<file path="config.mk">
export PLATFORM = asap7
export DESIGN_NAME = axil_simple_register_master_flat
export DESIGN_NICKNAME = d
export VERILOG_FILES = /design/src/rtl/axil_simple_register_master_if.sv /design/src/rtl/axil_simple_register_master.sv /design/src/flat_wrapper.sv
export SDC_FILE = /design/constraint.sdc
export NUM_CORES = 1
export LEC_CHECK = 0
export ABC_CLOCK_PERIOD_IN_PS = 467
export BUFFER_PORTS_ARGS = -buffer_cell BUFx3_ASAP7_75t_R
export CAP_MARGIN = 20
export CELL_PAD_IN_SITES_DETAIL_PLACEMENT = 1
export CELL_PAD_IN_SITES_GLOBAL_PLACEMENT = 1
export CORE_MARGIN = 0.75
export CORE_UTILIZATION = 36
export CORNER = WC
export CTS_BUF_LIST = BUFx16f_ASAP7_75t_R
export DETAILED_ROUTE_END_ITERATION = 10
export GPL_TIMING_DRIVEN = 0
export PLACE_DENSITY_LB_ADDON = 0.1
export SYNTH_ARGS = -nofsm -noshare
export SYNTH_HDL_FRONTEND = slang
export SYNTH_SLANG_ARGS = --single-unit
</file>
<file path="constraint.sdc">
# times in ps, capacitances in fF
create_clock -name clock -period 467 [get_ports clock]
set_input_delay 46.7 -clock clock [delete_from_list [all_inputs] [get_ports clock]]
set_output_delay 46.7 -clock clock [all_outputs]
set_load 1 [all_outputs]
</file>
<file path="src/rtl/axil_simple_register_master_if.sv">
// axi_lite: single-beat AXI-lite bus bundle, 32-bit address and data.
//
// Modports:
//   master  drives AW/W/AR channels and BREADY/RREADY.
//   slave   drives AWREADY/WREADY/ARREADY and the B/R channels.

interface axi_lite;
    logic [31:0] awaddr;
    logic [2:0]  awprot;
    logic        awvalid;
    logic        awready;

    logic [31:0] wdata;
    logic [3:0]  wstrb;
    logic        wvalid;
    logic        wready;

    logic [1:0]  bresp;
    logic        bvalid;
    logic        bready;

    logic [31:0] araddr;
    logic [2:0]  arprot;
    logic        arvalid;
    logic        arready;

    logic [31:0] rdata;
    logic [1:0]  rresp;
    logic        rvalid;
    logic        rready;

    modport master (
        output awaddr, awprot, awvalid,
        input  awready,
        output wdata, wstrb, wvalid,
        input  wready,
        input  bresp, bvalid,
        output bready,
        output araddr, arprot, arvalid,
        input  arready,
        input  rdata, rresp, rvalid,
        output rready
    );

    modport slave (
        input  awaddr, awprot, awvalid,
        output awready,
        input  wdata, wstrb, wvalid,
        output wready,
        output bresp, bvalid,
        input  bready,
        input  araddr, arprot, arvalid,
        output arready,
        output rdata, rresp, rvalid,
        input  rready
    );
endinterface

</file>
<file path="src/rtl/axil_simple_register_master.sv">
// axil_simple_register_master: AXI-lite initiator issuing one single-beat
// register read or write at a time on behalf of local sequencing logic.
//
// Ports:
//   clock, reset          system clock, synchronous active-high reset
//   cmd_valid/cmd_ready   command handshake; cmd_ready only in IDLE
//   cmd_write             1 = write, 0 = read
//   cmd_address           register index (word granularity)
//   cmd_data, cmd_strobe  write data and byte strobes
//   rsp_valid/rsp_ready   response handshake
//   rsp_write             echo of the command direction
//   rsp_data              read data, 0 for writes
//   rsp_resp              BRESP/RRESP from the slave, forwarded unchanged
//   busy                  high whenever a transaction is in progress
//   axil                  AXI-lite master port
//
// state        | meaning
// -------------+-------------------------------------------------------
// IDLE         | waiting for a command, cmd_ready high
// WR_ADDR_DATA | AWVALID/WVALID outstanding until both handshakes done
// WR_RESP      | BREADY high, waiting for BVALID
// RD_ADDR      | ARVALID high, waiting for ARREADY
// RD_DATA      | RREADY high, waiting for RVALID
// RESPOND      | rsp_valid high, waiting for rsp_ready

module axil_simple_register_master #(
    parameter logic [31:0] BASE_ADDRESS  = 32'h0,
    parameter int          ADDRESS_WIDTH = 30
) (
    input  logic                     clock,
    input  logic                     reset,

    input  logic                     cmd_valid,
    output logic                     cmd_ready,
    input  logic                     cmd_write,
    input  logic [ADDRESS_WIDTH-1:0] cmd_address,
    input  logic [31:0]              cmd_data,
    input  logic [3:0]               cmd_strobe,

    output logic                     rsp_valid,
    input  logic                     rsp_ready,
    output logic                     rsp_write,
    output logic [31:0]              rsp_data,
    output logic [1:0]               rsp_resp,

    output logic                     busy,

    axi_lite.master                  axil
);

    typedef enum logic [2:0] {
        IDLE,
        WR_ADDR_DATA,
        WR_RESP,
        RD_ADDR,
        RD_DATA,
        RESPOND
    } state_t;

    state_t      state_q;
    state_t      state_d;

    logic [31:0] address_q;
    logic [31:0] data_q;
    logic [3:0]  strobe_q;
    logic        write_q;

    logic        aw_valid_q;
    logic        w_valid_q;
    logic        ar_valid_q;
    logic        aw_done_q;
    logic        w_done_q;

    logic        rsp_write_q;
    logic [31:0] rsp_data_q;
    logic [1:0]  rsp_resp_q;

    logic [31:0] cmd_byte_offset;
    logic [31:0] cmd_bus_address;
    logic        accept;
    logic        aw_hs;
    logic        w_hs;
    logic        ar_hs;
    logic        b_hs;
    logic        r_hs;
    logic        aw_complete;
    logic        w_complete;

    // Word index to byte address; the sum wraps modulo 2^32.
    assign cmd_byte_offset = 32'({cmd_address, 2'b00});
    assign cmd_bus_address = BASE_ADDRESS + cmd_byte_offset;

    assign accept = (state_q == IDLE) && cmd_valid;
    assign aw_hs  = aw_valid_q && axil.awready;
    assign w_hs   = w_valid_q && axil.wready;
    assign ar_hs  = ar_valid_q && axil.arready;
    assign b_hs   = (state_q == WR_RESP) && axil.bvalid;
    assign r_hs   = (state_q == RD_DATA) && axil.rvalid;

    // AW and W may complete in either order or together.
    assign aw_complete = aw_done_q || aw_hs;
    assign w_complete  = w_done_q || w_hs;

    always_comb begin
        state_d     = state_q;
        cmd_ready   = 1'b0;
        busy        = 1'b1;
        rsp_valid   = 1'b0;
        axil.bready = 1'b0;
        axil.rready = 1'b0;

        case (state_q)
            IDLE: begin
                cmd_ready = 1'b1;
                busy      = 1'b0;
                if (cmd_valid) begin
                    state_d = cmd_write ? WR_ADDR_DATA : RD_ADDR;
                end
            end
            WR_ADDR_DATA: begin
                if (aw_complete && w_complete) begin
                    state_d = WR_RESP;
                end
            end
            WR_RESP: begin
                axil.bready = 1'b1;
                if (axil.bvalid) begin
                    state_d = RESPOND;
                end
            end
            RD_ADDR: begin
                if (ar_hs) begin
                    state_d = RD_DATA;
                end
            end
            RD_DATA: begin
                axil.rready = 1'b1;
                if (axil.rvalid) begin
                    state_d = RESPOND;
                end
            end
            RESPOND: begin
                rsp_valid = 1'b1;
                if (rsp_ready) begin
                    state_d = IDLE;
                end
            end
            default: begin
                state_d = IDLE;
            end
        endcase
    end

    always_ff @(posedge clock) begin
        if (reset) begin
            state_q     <= IDLE;
            address_q   <= '0;
            data_q      <= '0;
            strobe_q    <= '0;
            write_q     <= 1'b0;
            aw_valid_q  <= 1'b0;
            w_valid_q   <= 1'b0;
            ar_valid_q  <= 1'b0;
            aw_done_q   <= 1'b0;
            w_done_q    <= 1'b0;
            rsp_write_q <= 1'b0;
            rsp_data_q  <= '0;
            rsp_resp_q  <= '0;
        end else begin
            state_q <= state_d;

            // Valids are registered so they rise the cycle after accept.
            if (accept) begin
                address_q  <= cmd_bus_address;
                data_q     <= cmd_data;
                strobe_q   <= cmd_strobe;
                write_q    <= cmd_write;
                aw_valid_q <= cmd_write;
                w_valid_q  <= cmd_write;
                ar_valid_q <= !cmd_write;
                aw_done_q  <= 1'b0;
                w_done_q   <= 1'b0;
            end

            if (aw_hs) begin
                aw_valid_q <= 1'b0;
                aw_done_q  <= 1'b1;
            end

            if (w_hs) begin
                w_valid_q <= 1'b0;
                w_done_q  <= 1'b1;
            end

            if (ar_hs) begin
                ar_valid_q <= 1'b0;
            end

            if (b_hs) begin
                rsp_write_q <= write_q;
                rsp_data_q  <= '0;
                rsp_resp_q  <= axil.bresp;
            end

            if (r_hs) begin
                rsp_write_q <= write_q;
                rsp_data_q  <= axil.rdata;
                rsp_resp_q  <= axil.rresp;
            end
        end
    end

    assign axil.awaddr  = address_q;
    assign axil.awprot  = 3'b000;
    assign axil.awvalid = aw_valid_q;
    assign axil.wdata   = data_q;
    assign axil.wstrb   = strobe_q;
    assign axil.wvalid  = w_valid_q;
    assign axil.araddr  = address_q;
    assign axil.arprot  = 3'b000;
    assign axil.arvalid = ar_valid_q;

    assign rsp_write = rsp_write_q;
    assign rsp_data  = rsp_data_q;
    assign rsp_resp  = rsp_resp_q;

endmodule

</file>
<file path="src/flat_wrapper.sv">
// flat-port wrapper written by rule: the top's interface ports become plain ports
module axil_simple_register_master_flat 
#(
    parameter logic [31:0] BASE_ADDRESS  = 32'h0,
    parameter int          ADDRESS_WIDTH = 30
)
  (clock, reset, cmd_valid, cmd_ready, cmd_write, cmd_address, cmd_data, cmd_strobe, rsp_valid, rsp_ready, rsp_write, rsp_data, rsp_resp, busy, axil_awaddr, axil_awprot, axil_awvalid, axil_awready, axil_wdata, axil_wstrb, axil_wvalid, axil_wready, axil_bresp, axil_bvalid, axil_bready, axil_araddr, axil_arprot, axil_arvalid, axil_arready, axil_rdata, axil_rresp, axil_rvalid, axil_rready);
  axi_lite axil_i ();
  input  logic clock;
  input  logic reset;
  input  logic cmd_valid;
  output logic cmd_ready;
  input  logic cmd_write;
  input  logic [ADDRESS_WIDTH-1:0] cmd_address;
  input  logic [31:0] cmd_data;
  input  logic [3:0] cmd_strobe;
  output logic rsp_valid;
  input  logic rsp_ready;
  output logic rsp_write;
  output logic [31:0] rsp_data;
  output logic [1:0] rsp_resp;
  output logic busy;
  output wire logic [$bits(axil_i.awaddr)-1:0] axil_awaddr;
  output wire logic [$bits(axil_i.awprot)-1:0] axil_awprot;
  output wire logic [$bits(axil_i.awvalid)-1:0] axil_awvalid;
  input wire logic [$bits(axil_i.awready)-1:0] axil_awready;
  output wire logic [$bits(axil_i.wdata)-1:0] axil_wdata;
  output wire logic [$bits(axil_i.wstrb)-1:0] axil_wstrb;
  output wire logic [$bits(axil_i.wvalid)-1:0] axil_wvalid;
  input wire logic [$bits(axil_i.wready)-1:0] axil_wready;
  input wire logic [$bits(axil_i.bresp)-1:0] axil_bresp;
  input wire logic [$bits(axil_i.bvalid)-1:0] axil_bvalid;
  output wire logic [$bits(axil_i.bready)-1:0] axil_bready;
  output wire logic [$bits(axil_i.araddr)-1:0] axil_araddr;
  output wire logic [$bits(axil_i.arprot)-1:0] axil_arprot;
  output wire logic [$bits(axil_i.arvalid)-1:0] axil_arvalid;
  input wire logic [$bits(axil_i.arready)-1:0] axil_arready;
  input wire logic [$bits(axil_i.rdata)-1:0] axil_rdata;
  input wire logic [$bits(axil_i.rresp)-1:0] axil_rresp;
  input wire logic [$bits(axil_i.rvalid)-1:0] axil_rvalid;
  output wire logic [$bits(axil_i.rready)-1:0] axil_rready;
  assign axil_awaddr = axil_i.awaddr;
  assign axil_awprot = axil_i.awprot;
  assign axil_awvalid = axil_i.awvalid;
  assign axil_i.awready = axil_awready;
  assign axil_wdata = axil_i.wdata;
  assign axil_wstrb = axil_i.wstrb;
  assign axil_wvalid = axil_i.wvalid;
  assign axil_i.wready = axil_wready;
  assign axil_i.bresp = axil_bresp;
  assign axil_i.bvalid = axil_bvalid;
  assign axil_bready = axil_i.bready;
  assign axil_araddr = axil_i.araddr;
  assign axil_arprot = axil_i.arprot;
  assign axil_arvalid = axil_i.arvalid;
  assign axil_i.arready = axil_arready;
  assign axil_i.rdata = axil_rdata;
  assign axil_i.rresp = axil_rresp;
  assign axil_i.rvalid = axil_rvalid;
  assign axil_rready = axil_i.rready;
  axil_simple_register_master #(.BASE_ADDRESS(BASE_ADDRESS), .ADDRESS_WIDTH(ADDRESS_WIDTH)) u_core (.clock(clock), .reset(reset), .cmd_valid(cmd_valid), .cmd_ready(cmd_ready), .cmd_write(cmd_write), .cmd_address(cmd_address), .cmd_data(cmd_data), .cmd_strobe(cmd_strobe), .rsp_valid(rsp_valid), .rsp_ready(rsp_ready), .rsp_write(rsp_write), .rsp_data(rsp_data), .rsp_resp(rsp_resp), .busy(busy), .axil(axil_i));
endmodule
</file>
Yosys cells after proc, flatten, opt, wreduce, memory -nomap -nowiden
Index checks and enable logic that the tools add are counted.
- input bits: 112
- register bits: 110
- output and inout bits: 149
- reduce and logical (&&, ||, !) cells: 18
- equal/unequal tests: 11
- muxes and demuxes: 22
- operators with widths (cell ; number):
    $mux W32 ; 2
    $mux W3 ; 6
    $pmux W3 S6 ; 1
    $mux W1 ; 10
    $ne A2 B2 Y1 const B ; 4
    $logic_and A1 B1 Y1 ; 7
    $eq A3 B2 Y1 const B ; 2
    $eq A3 B3 Y1 const B ; 2
    $mux W2 ; 3
    $reduce_and A6 Y1 ; 1
    $reduce_bool A2 Y1 ; 3
    $reduce_or A2 Y1 ; 3
    $ne A2 B1 Y1 const B ; 2
    $eq A3 B1 Y1 const B ; 1
    $logic_not A3 Y1 ; 1
    $logic_or A1 B1 Y1 ; 2
    $logic_not A1 Y1 ; 1

Logic depth before layout (Yosys ltp)
Gate-level depths: netlist (run 1).
- depth in word-level cells: 5
- depth in mapped cells: 11
- gate-level depth less buffers: 6

Worst setup path after synthesis (run 1)
Ideal clock, no wire load.
- path kind: reg-to-reg
- start: reg u_core.state_q[2]
- end: reg u_core.address_q[18], in the netlist u_core.axil.araddr[18]
- library setup time: 8.2 ps
- period minus slack after synthesis: 427.3 ps
- arrival: 419.1 ps
- path slack: 39.7 ps
- stages on the path, launching flop included: 11
- cells stage by stage: DFFHQNx1 -> INVx1 -> OR3x1 -> BUFx6f -> INVx6 -> NAND2x2 -> BUFx6f -> BUFx12f -> OR2x2 -> OA211x2 -> BUFx3
- word-level cells in the longest chain between the ends: 2
- ends and longest elaborated chain (what ; RTL line ; RTL):
    start, declared ; axil_simple_register_master.sv:60 ; state_t state_q;
    start signal, assigned ; axil_simple_register_master.sv:170 ; state_q <= state_d;
    $logic_not A3 Y1 ; axil_simple_register_master.sv:93 ; assign accept = (state_q == IDLE) && cmd_valid;
    $logic_and A1 B1 Y1 ; axil_simple_register_master.sv:93 ;
    end signal, assigned ; axil_simple_register_master.sv:174 ; address_q <= cmd_bus_address;
    end, declared ; axil_simple_register_master.sv:63 ; logic [31:0] address_q;
Every way passes these cells.
A chain may end at the register's enable or synchronous reset.

Final worst setup path (run 1)
- start: reg u_core.state_q[1]
- end: reg u_core.address_q[27], in the netlist u_core.axil.araddr[27]
The elaborated chain is that of the path after synthesis.

==> results of run 1 <==
-- power by group --
| group | internal, mW | switching, mW | leakage, nW |
|---|---|---|---|
| registers | 0.320 | 0.0173 | 297 |
| clock network | 0.110 | 0.0862 | 73.5 |
| logic | 0.278 | 0.185 | 1230 |
| total | 0.708 | 0.289 | 1600 |
-- metrics by stage --
step	setup slack, ps	power [mW]	hold slack, ps
2_1_floorplan	39.7	0.651	38.0
6_report	23.6	0.998	3.05
5_1_grt	5.91	1.04	1.19
4_1_cts	3.80	1.01	0.344
3_5_place_dp	7.83	0.812	75.7
3_3_place_gp	6.00	0.806	74.3
-- registers in the layout, indices dropped and copies added (netlist names) --
signal	flops
u_core.rsp_data	32
u_core.axil.wdata	32
u_core.axil.wvalid	1
u_core.axil.awvalid	1
u_core.axil.araddr	30
u_core.axil.arvalid	1
u_core.aw_done_q	1
u_core.state_q	3
u_core.w_done_q	1
u_core.rsp_write	1
u_core.axil.wstrb	4
u_core.rsp_resp	2
u_core.write_q	1
-- kinds of logic (layout without fill, tap and decap cells) --
logic type / count (synthesis) / count (layout) / synth area share (%)
AO/OA/AOI/OAI: 121 / 121 / 19.2
other: 1 / 10 / 0.0589
buffers and inverters: 262 / 530 / 22.5
flip-flops: 110 / 110 / 43.2
AND/OR/NAND/NOR: 126 / 126 / 15.1
-- timing repair --
action / 4_1_cts / 5_1_grt
gates resized for setup: 0 / 2
setup buffers: 0 / 2
setup endpoints to repair: 0 / 67
-- worst max path at each step --
stage | slack, ps | cells past startpoint | endpoint
after floorplan | 40 | 10 | u_core.axil.araddr[18]
final | 24 | 10 | u_core.axil.araddr[27]
after global placement | 6 | 8 | u_core.axil.wdata[9]
after detailed placement | 8 | 8 | u_core.axil.wdata[13]
after global routing | 6 | 10 | u_core.axil.araddr[27]
after CTS | 4 | 10 | u_core.axil.araddr[23]
-- final cells by class --
cell class | instances | area (sq um)
fillers | 1482 | 97.6
flip-flops and latches | 110 | 32.1
multi-input cells | 247 | 25.5
repair buffers | 252 | 22.0
plain buffers | 146 | 11.5
inverters | 116 | 5.21
well taps | 104 | 3.03
clock buffers | 9 | 2.89
clock inverters | 7 | 0.612
tie cells | 10 | 0.437
-- Yosys cell counts, types with 2 or more instances --
master    instances
NOR2x1            2
OA211x2          71
NAND2x1           5
AND3x1            6
BUFx6f            3
AO222x2           2
BUFx3            21
INVx1           114
AO32x1           33
OR2x2            67
OR4x1             3
BUFx2           120
OA21x2            7
OAI21x1           2
DFFHQNx1        110
BUFx12f           2
AND2x2           40
AOI21x1           4
-- routing by layer --
| layer | GRT usage (%) | share of wire, % |
|---|---|---|
| M2 | 17.9 | 36 |
| M3 | 16.7 | 43 |
| M4 | 4.31 | 11 |
| M5 | 4.80 | 9.2 |
| M6 | 0 | 0 |
| M7 | 0 | 0 |
-- worst max-delay path: stages, from the launching register on --
cell      delay [ps]
DFFHQNx1         102
INVx2             28
OR3x1             52
BUFx6f            31
INVx6             13
NAND2x2           20
BUFx6f            38
BUFx12f           31
OR2x2             34
OA211x2           52
BUFx3             28
==> key figures, run 1 <==
Floorplanning
  – Die area: 252 sq um
  – I/O pins: 261
  – Area of the core: 201 sq um
  – Rows: 52
  – Chip Height: 15.9 um
  – Horiz. Die Dim: 15.9 um
  – Initial Util: 37.0%

STA
  – Worst-Margin Slew: 105 ps
  – Worst clock skew: 5.68 ps
  – Count of final setup violators: 0
  – Final period util: 95.0%
  – RSZ-0062 raised after global routing: false
  – Final Critical Period: 443 ps
  – Setup_tns: 0 ps
  – Max-slew violations: 0
  – Slew headroom: 67.1%
  – FMAX: 2.26 GHz
  – Count of final hold-check violations: 0

Worst setup path
  – Worst Setup Path Type: register to register
  – Setup crit start: u_core.state_q[1]
  – FF-to-FF path depth: 10
  – RR Endpoint: u_core.axil.araddr[27]
  – Worst EP required: 526 ps
  – Reg2Reg Setup Slack: 24 ps
  – Crit-path max FO: 10
  – CP endpoint kind: register
  – Arr. time, crit path: 503 ps
  – CP Launch Type: register
  – Worst r2r src: u_core.state_q[1]

Logic synthesis
  – FFs w/ async S/R, synth: 0%
  – Yosys top cell area share: 43.2%
  – Post-Syn Instances: 620
  – Flops & latches, synth: 110
  – Area leader, netlist: DFFHQNx1
  – Yosys Warn Count: 1
  – Avg Inst Size Synth: 0.120 sq um
  – Ys flop type: DFFHQNx1
  – Library cells used by synthesis: 26
  – Top cells by area, synth: DFFHQNx1, BUFx2, OA211x2
  – Post-Syn Area: 74.3 sq um
  – Sequential-to-total area share from yosys stat: 43.2%

Hold path
  – Min-Delay Endpoint: u_core.state_q[1]
  – Hold Crit Depth: 2
  – Worst hold-check path type: input pin to register
  – Hold path startpoint: reset

Power and ir drop
  – Peak supply drop: 2910 uV
  – Lkg Pwr: 1600 nW
  – Pwr per Cell Area: 9670 nW/um^2

Flow run
  – Max-Cap Viols: 0

Routing
  – Iter 0 DRT Violations: 62
  – Vias per inst: 5.87
  – Routed Antenna Nets: 0
  – DR DRC count: 0
  – WL final: 1820 um
  – WL M3: 782 um
  – Routed wl M4: 206 um
  – Drt first pass iters: 3
  – Routed via count: 5,872
  – WL M2: 663 um
  – Drt wl/cell: 1.82 um

Clock network
  – Worst-skew pair later-pin latency: 67 ps
  – Post-CTS Hold Buffers: 0
  – Clock root buffer: BUFx16f
  – CTS tree: done
  – CTS Buffer Depth: 2
  – Clock slew at reported path FFs: 19 ps
  – H-tree levels: 3
  – # clock sinks: 110
  – Cts bufs inserted: 9

Place
  – Dpl cell area: 99.6 sq um
  – DP HPWL: 1470 um
  – Post-Place Cells: 983
  – GPL Wtd Cong: 0.528
  – Buffers on Ports: 250

Cells and area
  – Most frequent cells in the layout: BUFx3, BUFx2, INVx1, DFFHQNx1, OA211x2
  – Nets@finish: 1,004
  – Layout Utilization: 51.4%
  – Commonest non-fill, non-tap cell in the layout: BUFx3
  – Area delta synth->final: 39.0%
  – Final std cells w/o fill: 1,001
  – Diode count: 0
  – Final instance area: 103 sq um
  – Fraction of layout instances using a drive strength above 1: 67.7%

Status
  – Status: finished, final reports clean

Global routing
  – Total track usage: 8.85%
  – Vias in the first global route: 6,239
  – Largest net degree at the start of global routing: 19
  – Global-route wire length before repair: 2860 um
  – Total congestion overflow: 0
Note: power is estimated with default switching activity, not from simulation.
==> inputs of run 2 (changes only) <==
--- a/config.mk
+++ b/config.mk
@@ -5,16 +5,17 @@
 export SDC_FILE = /design/constraint.sdc
 export NUM_CORES = 1
 export LEC_CHECK = 0
+export ABC_AREA = 1
 export ABC_CLOCK_PERIOD_IN_PS = 467
-export BUFFER_PORTS_ARGS = -buffer_cell BUFx3_ASAP7_75t_R
 export CAP_MARGIN = 20
 export CELL_PAD_IN_SITES_DETAIL_PLACEMENT = 1
 export CELL_PAD_IN_SITES_GLOBAL_PLACEMENT = 1
 export CORE_MARGIN = 0.75
-export CORE_UTILIZATION = 36
+export CORE_UTILIZATION = 43
 export CORNER = WC
 export CTS_BUF_LIST = BUFx16f_ASAP7_75t_R
 export DETAILED_ROUTE_END_ITERATION = 10
+export DONT_BUFFER_PORTS = 1
 export GPL_TIMING_DRIVEN = 0
 export PLACE_DENSITY_LB_ADDON = 0.1
 export SYNTH_ARGS = -nofsm -noshare
==> run 2 against run 1 <==
  * Clock-buffer cell count up 1
  * Clock skew decreased by 0.81 ps
  * Largest cell class is now flip-flops and latches
  * Critical path type unchanged
  * Power shrank 8.8%
  * Sequential power increased by 3%
  * Synthesized cell count down 7.7%
  * Combinational power is 23% lower
  * Die area decreased by 16%
  * Worst setup slack better by 12 ps
  * Cell count shrank 27%
==> key figures, run 2 <==
Floorplanning
  – Die area: 211 sq um (was 252 sq um)
  – Chip Height: 14.5 um (was 15.9 um)
  – I/O pins: 261 (unchanged)
  – Area of the core: 169 sq um (was 201 sq um)
  – Initial Util: 43.2% (was 37.0%)
  – Rows: 48 (was 52)
  – Horiz. Die Dim: 14.5 um (was 15.9 um)

Logic synthesis
  – Ys flop type: DFFHQNx1 (unchanged)
  – List of most frequent post-synthesis cells: OA21x2, INVx1, DFFHQNx1 (was BUFx2, INVx1, DFFHQNx1)
  – Yosys top cell area share: 44.0% (was 43.2%)
  – FFs w/ async S/R, synth: 0% (unchanged)
  – Most instantiated library cell after synthesis: OA21x2 (was BUFx2)
  – Post-Syn Area: 72.9 sq um (was 74.3 sq um)
  – Post-Syn Instances: 572 (was 620)
  – Avg Inst Size Synth: 0.128 sq um (was 0.120 sq um)
  – Library cells used by synthesis: 25 (was 26)
  – Yosys Warn Count: 1 (unchanged)
  – Top cells by area, synth: DFFHQNx1, OA21x2, INVx1 (was DFFHQNx1, BUFx2, OA211x2)
  – Sequential-to-total area share from yosys stat: 44.0% (was 43.2%)
  – Flops & latches, synth: 110 (unchanged)
  – Area leader, netlist: DFFHQNx1 (unchanged)

Worst setup path
  – Reg2Reg Setup Slack: 35 ps (was 24 ps)
  – RR Endpoint: u_core.axil.wdata[10] (was u_core.axil.araddr[27])
  – FF-to-FF path depth: 6 (was 10)
  – CP endpoint kind: register (unchanged)
  – Worst Setup Path Type: register to register (unchanged)
  – CP Launch Type: register (unchanged)
  – Crit-path max FO: 10 (unchanged)
  – Worst r2r src: u_core.state_q[1] (unchanged)
  – Worst EP required: 514 ps (was 526 ps)
  – Arr. time, crit path: 478 ps (was 503 ps)

Place
  – Buffers on Ports: 0 (was 250)
  – Dpl ws: 29.2 ps (was 7.83 ps)
  – GPL Wtd Cong: 0.581 (was 0.528)
  – DP HPWL: 1230 um (was 1470 um)

Hold path
  – Min-Delay Endpoint: u_core.rsp_data[6] (was u_core.state_q[1])
  – Worst hold-check path type: input pin to register (unchanged)
  – Hold Crit Depth: 3 (was 2)
  – Hold path startpoint: axil_rdata[6] (was reset)

Routing
  – Iter 0 DRT Violations: 80 (was 62)
  – Routed via count: 4,722 (was 5,872)
  – Vias per inst: 6.50 (was 5.87)
  – WL final: 1560 um (was 1820 um)
  – DR DRC count: 0 (unchanged)
  – Routed Antenna Nets: 0 (unchanged)
  – Drt first pass iters: 3 (unchanged)
  – Drt wl/cell: 2.14 um (was 1.82 um)

STA
  – Worst-Margin Slew: 104 ps (was 105 ps)
  – Slew headroom: 67.4% (was 67.1%)
  – Count of final setup violators: 0 (unchanged)
  – Setup_tns: 0 ps (unchanged)
  – RSZ-0062 raised after global routing: false (unchanged)
  – Worst setup margin: 35.1 ps (was 23.6 ps)
  – Final Critical Period: 432 ps (was 443 ps)
  – Max-slew violations: 0 (unchanged)
  – FMAX: 2.32 GHz (was 2.26 GHz)
  – Count of final hold-check violations: 0 (unchanged)
  – Worst clock skew: 4.86 ps (was 5.68 ps)
  – Final period util: 92.5% (was 95.0%)

Cells and area
  – Nets@finish: 738 (was 1,004)
  – Commonest non-fill, non-tap cell in the layout: OA21x2 (was BUFx3)
  – Area delta synth->final: 13.5% (was 39.0%)
  – FF+latch area: 32.1 sq um (unchanged)
  – Diode count: 0 (unchanged)
  – Area of the multi-input gates: 28.2 sq um (was 25.5 sq um)
  – Fraction of layout instances using a drive strength above 1: 42.8% (was 67.7%)
  – Fill cell count: 1,104 (was 1,482)
  – Most frequent cells in the layout: OA21x2, INVx1, DFFHQNx1, BUFx2, NOR2x1 (was BUFx3, BUFx2, INVx1, DFFHQNx1, OA211x2)

Global routing
  – Total congestion overflow: 0 (unchanged)
  – Largest net degree at the start of global routing: 19 (unchanged)
  – Vias in the first global route: 4,820 (was 6,239)
  – Global-route wire length before repair: 2390 um (was 2860 um)
  – Total track usage: 8.95% (was 8.85%)

Power and ir drop
  – Power share of the clock group: 22.8% (was 19.6%)
  – Lkg Pwr: 1040 nW (was 1600 nW)
  – Sw frac: 32.9% (was 28.9%)
  – Peak supply drop: 2700 uV (was 2910 uV)
  – Int Pwr: 0.610 mW (was 0.708 mW)
  – Psw: 0.299 mW (was 0.289 mW)
  – Total power: 0.910 mW (was 0.998 mW)
  – Pwr per Cell Area: 11,000 nW/um^2 (was 9670 nW/um^2)
  – Power share of the sequential group: 38.3% (was 33.9%)
  – Combinational power share: 38.9% (was 46.5%)

Clock network
  – CTS Buffer Depth: 2 (unchanged)
  – Clock slew at reported path FFs: 20 ps (was 19 ps)
  – Worst-skew pair later-pin latency: 68 ps (was 67 ps)
  – CTS tree: done (unchanged)
  – Post-CTS Resized: 0 (unchanged)
  – # clock sinks: 110 (unchanged)
  – Post-CTS Hold Buffers: 34 (was 0)
  – H-tree levels: 3 (unchanged)
  – Cts bufs inserted: 9 (unchanged)
  – Clock root buffer: BUFx16f (unchanged)
  – Setup Fix Bufs, Post-CTS: 0 (unchanged)

Status
  – Status: finished, final reports clean (unchanged)

Flow run
  – Max-Cap Viols: 0 (unchanged)
==> run 2: worst max path at each step <==
stage | start | to | slack, ps | cells after the start
floorplan | u_core.state_q[1] | u_core.axil.wdata[6] | 81 | 6
global placement | u_core.state_q[1] | u_core.axil.wdata[13] | 39 | 6
detailed placement | u_core.state_q[1] | u_core.axil.wdata[9] | 29 | 6
CTS | u_core.state_q[1] | u_core.axil.wdata[9] | 29 | 6
global route | u_core.state_q[1] | u_core.axil.wdata[10] | 14 | 6
finish | u_core.state_q[1] | u_core.axil.wdata[10] | 35 | 6
==> run 2: metal layers <==
| layer | wire [um] | up-vias | GRT usage [%] |
|---|---|---|---|
| M5 | 139 | 2 | 5.08 |
| M1 | - | 1850 | - |
| M7 | 0 | - | 0 |
| M4 | 233 | 147 | 6.19 |
| M3 | 639 | 364 | 16.0 |
| M2 | 543 | 2359 | 17.2 |
| M6 | 0 | 0 | 0 |
==> run 2: layout make-up <==
class | instances | area share (%)
sequential | 110 | 38.8
tap | 96 | 3.38
tie | 10 | 0.529
clock buffer | 10 | 3.88
multi-input combinational | 263 | 34.1
buffer | 75 | 8.67
timing repair buffer | 34 | 3.00
clock inverter | 6 | 1.13
inverter | 123 | 6.55
==> run 2: power groups by stage <==
stage	Combinational (mW)	Sequential [mW]	Clock, mW
6_report	0.355	0.348	0.207
5_1_grt	0.376	0.351	0.218
3_3_place_gp	0.351	0.355	0
3_5_place_dp	0.354	0.356	0
4_1_cts	0.360	0.349	0.210
2_1_floorplan	0.315	0.354	0
==> run 2: logic make-up after synthesis <==
| logic type | Yosys count | synth area share, % |
|---|---|---|
| buffers and inverters | 198 | 17.3 |
| AOI/OAI and AO/OA | 188 | 28.5 |
| DFF | 110 | 44.0 |
| and+or+nand+nor | 75 | 10.2 |
| other | 1 | 0.0600 |
==> run 2: critical path: stages (launching register included) <==
cell,delay (ps)
DFFHQNx1,116
INVx1,57
NOR2x2,46
NAND2x2,58
BUFx3,60
OA21x2,40
OA21x2,31
==> run 2: through the flow <==
stage	cell area [sq um]	util [%]	cells	hold slack, ps
3_3_place_gp	76.1	45.1	677	55.2
3_5_place_dp	76.1	45.1	677	55.7
4_1_cts	82.8	49.1	727	9.47
5_1_grt	82.8	49.1	727	7.36
2_1_floorplan	73.3	-	581	54.7
6_report	82.8	49.1	727	9.45
==> inputs of run 3 (changes only) <==
--- a/config.mk
+++ b/config.mk
@@ -5,7 +5,6 @@
 export SDC_FILE = /design/constraint.sdc
 export NUM_CORES = 1
 export LEC_CHECK = 0
-export ABC_AREA = 1
 export ABC_CLOCK_PERIOD_IN_PS = 467
 export CAP_MARGIN = 20
 export CELL_PAD_IN_SITES_DETAIL_PLACEMENT = 1
@@ -17,6 +16,7 @@
 export DETAILED_ROUTE_END_ITERATION = 10
 export DONT_BUFFER_PORTS = 1
 export GPL_TIMING_DRIVEN = 0
+export MAX_ROUTING_LAYER = M5
 export PLACE_DENSITY_LB_ADDON = 0.1
 export SYNTH_ARGS = -nofsm -noshare
 export SYNTH_HDL_FRONTEND = slang
==> run 3 against run 2 <==
  * Combinational power down 3%
  * Sequential cell count unchanged
  * Worst setup slack worse by 21 ps
  * Register-to-register slack worse by 21 ps
  * Sequential share of layout area up 0.76 points
  * Via count up 4.6%
  * Clock power down 9.7%
  * Wire length up 3.3%
  * Fmax down 4.6%
  * Critical path depth up 4
  * Critical endpoint is now u_core.axil.wdata[4]
==> key figures, run 3 (synthesis gave the netlist of run 1 again) <==
Floorplanning
  – Horiz. Die Dim: 14.6 um (was 14.5 um)
  – Die area: 214 sq um (was 211 sq um)
  – Initial Util: 43.7% (was 43.2%)
  – Chip Height: 14.6 um (was 14.5 um)
  – Area of the core: 170 sq um (was 169 sq um)
  – Rows: 48 (unchanged)
  – I/O pins: 261 (unchanged)

Global routing
  – Largest net degree at the start of global routing: 17 (was 19)
  – Total congestion overflow: 0 (unchanged)
  – Vias in the first global route: 4,982 (was 4,820)
  – Total track usage: 11.6% (was 8.95%)
  – Global-route wire length before repair: 2400 um (was 2390 um)

STA
  – Count of final setup violators: 0 (unchanged)
  – Final period util: 96.9% (was 92.5%)
  – Min Hold Slack: 4.86 ps (was 9.45 ps)
  – FMAX: 2.21 GHz (was 2.32 GHz)
  – Slew headroom: 66.5% (was 67.4%)
  – Worst clock skew: 4.89 ps (was 4.86 ps)
  – Final Critical Period: 453 ps (was 432 ps)
  – Count of final hold-check violations: 0 (unchanged)
  – Worst setup margin: 14.3 ps (was 35.1 ps)
  – Max-slew violations: 0 (unchanged)
  – Worst-Margin Slew: 107 ps (was 104 ps)

Cells and area
  – Area delta synth->final: 9.24% (was 13.5%)
  – Most frequent cells in the layout: BUFx2, INVx1, DFFHQNx1, OA211x2, OR2x2 (was OA21x2, INVx1, DFFHQNx1, BUFx2, NOR2x1)
  – Final instance area: 81.2 sq um (was 82.8 sq um)
  – Nets@finish: 757 (was 738)
  – Commonest non-fill, non-tap cell in the layout: BUFx2 (was OA21x2)
  – Fraction of layout instances using a drive strength above 1: 55.2% (was 42.8%)
  – Diode count: 0 (unchanged)

Routing
  – Drt first pass iters: 4 (was 3)
  – WL final: 1610 um (was 1560 um)
  – DR DRC count: 0 (unchanged)
  – Drt wl/cell: 2.16 um (was 2.14 um)
  – Routed Antenna Nets: 0 (unchanged)
  – Routed via count: 4,939 (was 4,722)
  – Vias per inst: 6.63 (was 6.50)
  – Iter 0 DRT Violations: 147 (was 80)

Status
  – Status: finished, final reports clean (unchanged)

Place
  – Dpl cell area: 77.5 sq um (was 76.1 sq um)
  – Dpl ws: -3.75 ps (was 29.2 ps)
  – DP HPWL: 1270 um (was 1230 um)
  – GPL Wtd Cong: 0.620 (was 0.581)
  – Buffers on Ports: 0 (unchanged)

Clock network
  – H-tree levels: 3 (unchanged)
  – Clock root buffer: BUFx16f (unchanged)
  – Worst-skew pair later-pin latency: 67 ps (was 68 ps)
  – CTS tree: done (unchanged)
  – Clock slew at reported path FFs: 18 ps (was 20 ps)
  – CTS Buffer Depth: 2 (unchanged)
  – # clock sinks: 110 (unchanged)
  – Cts bufs inserted: 9 (unchanged)

Worst setup path
  – Reg2Reg Setup Slack: 14 ps (was 35 ps)
  – RR Endpoint: u_core.axil.wdata[4] (was u_core.axil.wdata[10])
  – CP Launch Type: register (unchanged)
  – FF-to-FF path depth: 10 (was 6)
  – Worst r2r src: u_core.state_q[2] (was u_core.state_q[1])
  – Worst Setup EP: u_core.axil.wdata[4] (was u_core.axil.wdata[10])
  – Worst Setup Path Type: register to register (unchanged)
  – Crit-path max FO: 10 (unchanged)
  – CP endpoint kind: register (unchanged)
  – Arr. time, crit path: 512 ps (was 478 ps)
  – Setup crit start: u_core.state_q[2] (was u_core.state_q[1])
  – Worst EP required: 526 ps (was 514 ps)

Power and ir drop
  – Pwr per Cell Area: 10,700 nW/um^2 (was 11,000 nW/um^2)
  – Peak supply drop: 2720 uV (was 2700 uV)
  – Lkg Pwr: 1090 nW (was 1040 nW)

Flow run
  – Max-Cap Viols: 0 (unchanged)

Hold path
  – Worst hold-check path type: input pin to register (unchanged)
## run 3: cell type report
cell class                 instances  area [sq um]
buffer                           146          11.6
clock buffer                       9          2.89
clock inverter                     6         0.394
fill                            1154          88.9
tie                               10         0.437
sequential                       110          32.1
timing repair buffer               5         0.365
multi-input combinational        247          25.5
inverter                         116          5.19
tap                               96          2.80
## run 3: worst max-delay path, cell delays in order, from the launching register on
cell and delay [ps]:
DFFHQNx1 101, INVx2 34, OR3x1 52, BUFx6f 32
INVx6 15, NAND2x2 21, BUFx6f 38, BUFx12f 31
OR2x2 34, OA211x2 52, BUFx3 29
## run 3: layer usage
layer | up-vias | wire (um) | global-route usage [%]
M7 | - | 0 | -
M6 | 0 | 0 | -
M5 | 0 | 193 | 6.30
M4 | 160 | 228 | 5.61
M3 | 388 | 616 | 15.3
M2 | 2471 | 568 | 17.5
M1 | 1920 | - | -
## run 3: where the power goes
part | internal (mW) | switching, mW | leakage, nW
clock network | 0.107 | 0.0803 | 69.0
registers | 0.321 | 0.0170 | 297
logic | 0.184 | 0.161 | 723
## run 3: worst min path at each step
stage / start / to / cells after the start
6_report: cmd_write / u_core.axil.arvalid / 2
5_1_grt: cmd_write / u_core.axil.arvalid / 2
4_1_cts: cmd_write / u_core.axil.arvalid / 2
3_5_place_dp: reset / u_core.state_q[1] / 1
3_3_place_gp: reset / u_core.state_q[1] / 1
2_1_floorplan: reset / u_core.state_q[1] / 1
## run 3: repair_timing
item,4_1_cts,5_1_grt
hold buffers,1,0
pin swaps,0,0
setup buffers,0,4
setup endpoints to repair,14,45
gates resized for setup,2,0
endpoints found under the hold margin,5,0
## run 3: metrics by stage
stage	instances	total power [mW]	util [%]	TNS, ps
final	745	0.871	47.7	0
after global routing	745	0.904	47.7	-2.54
after CTS	741	0.877	47.6	0
after detailed placement	725	0.691	45.6	-17.8
after global placement	725	0.687	45.6	-19.4
after floorplan	629	0.651	-	0
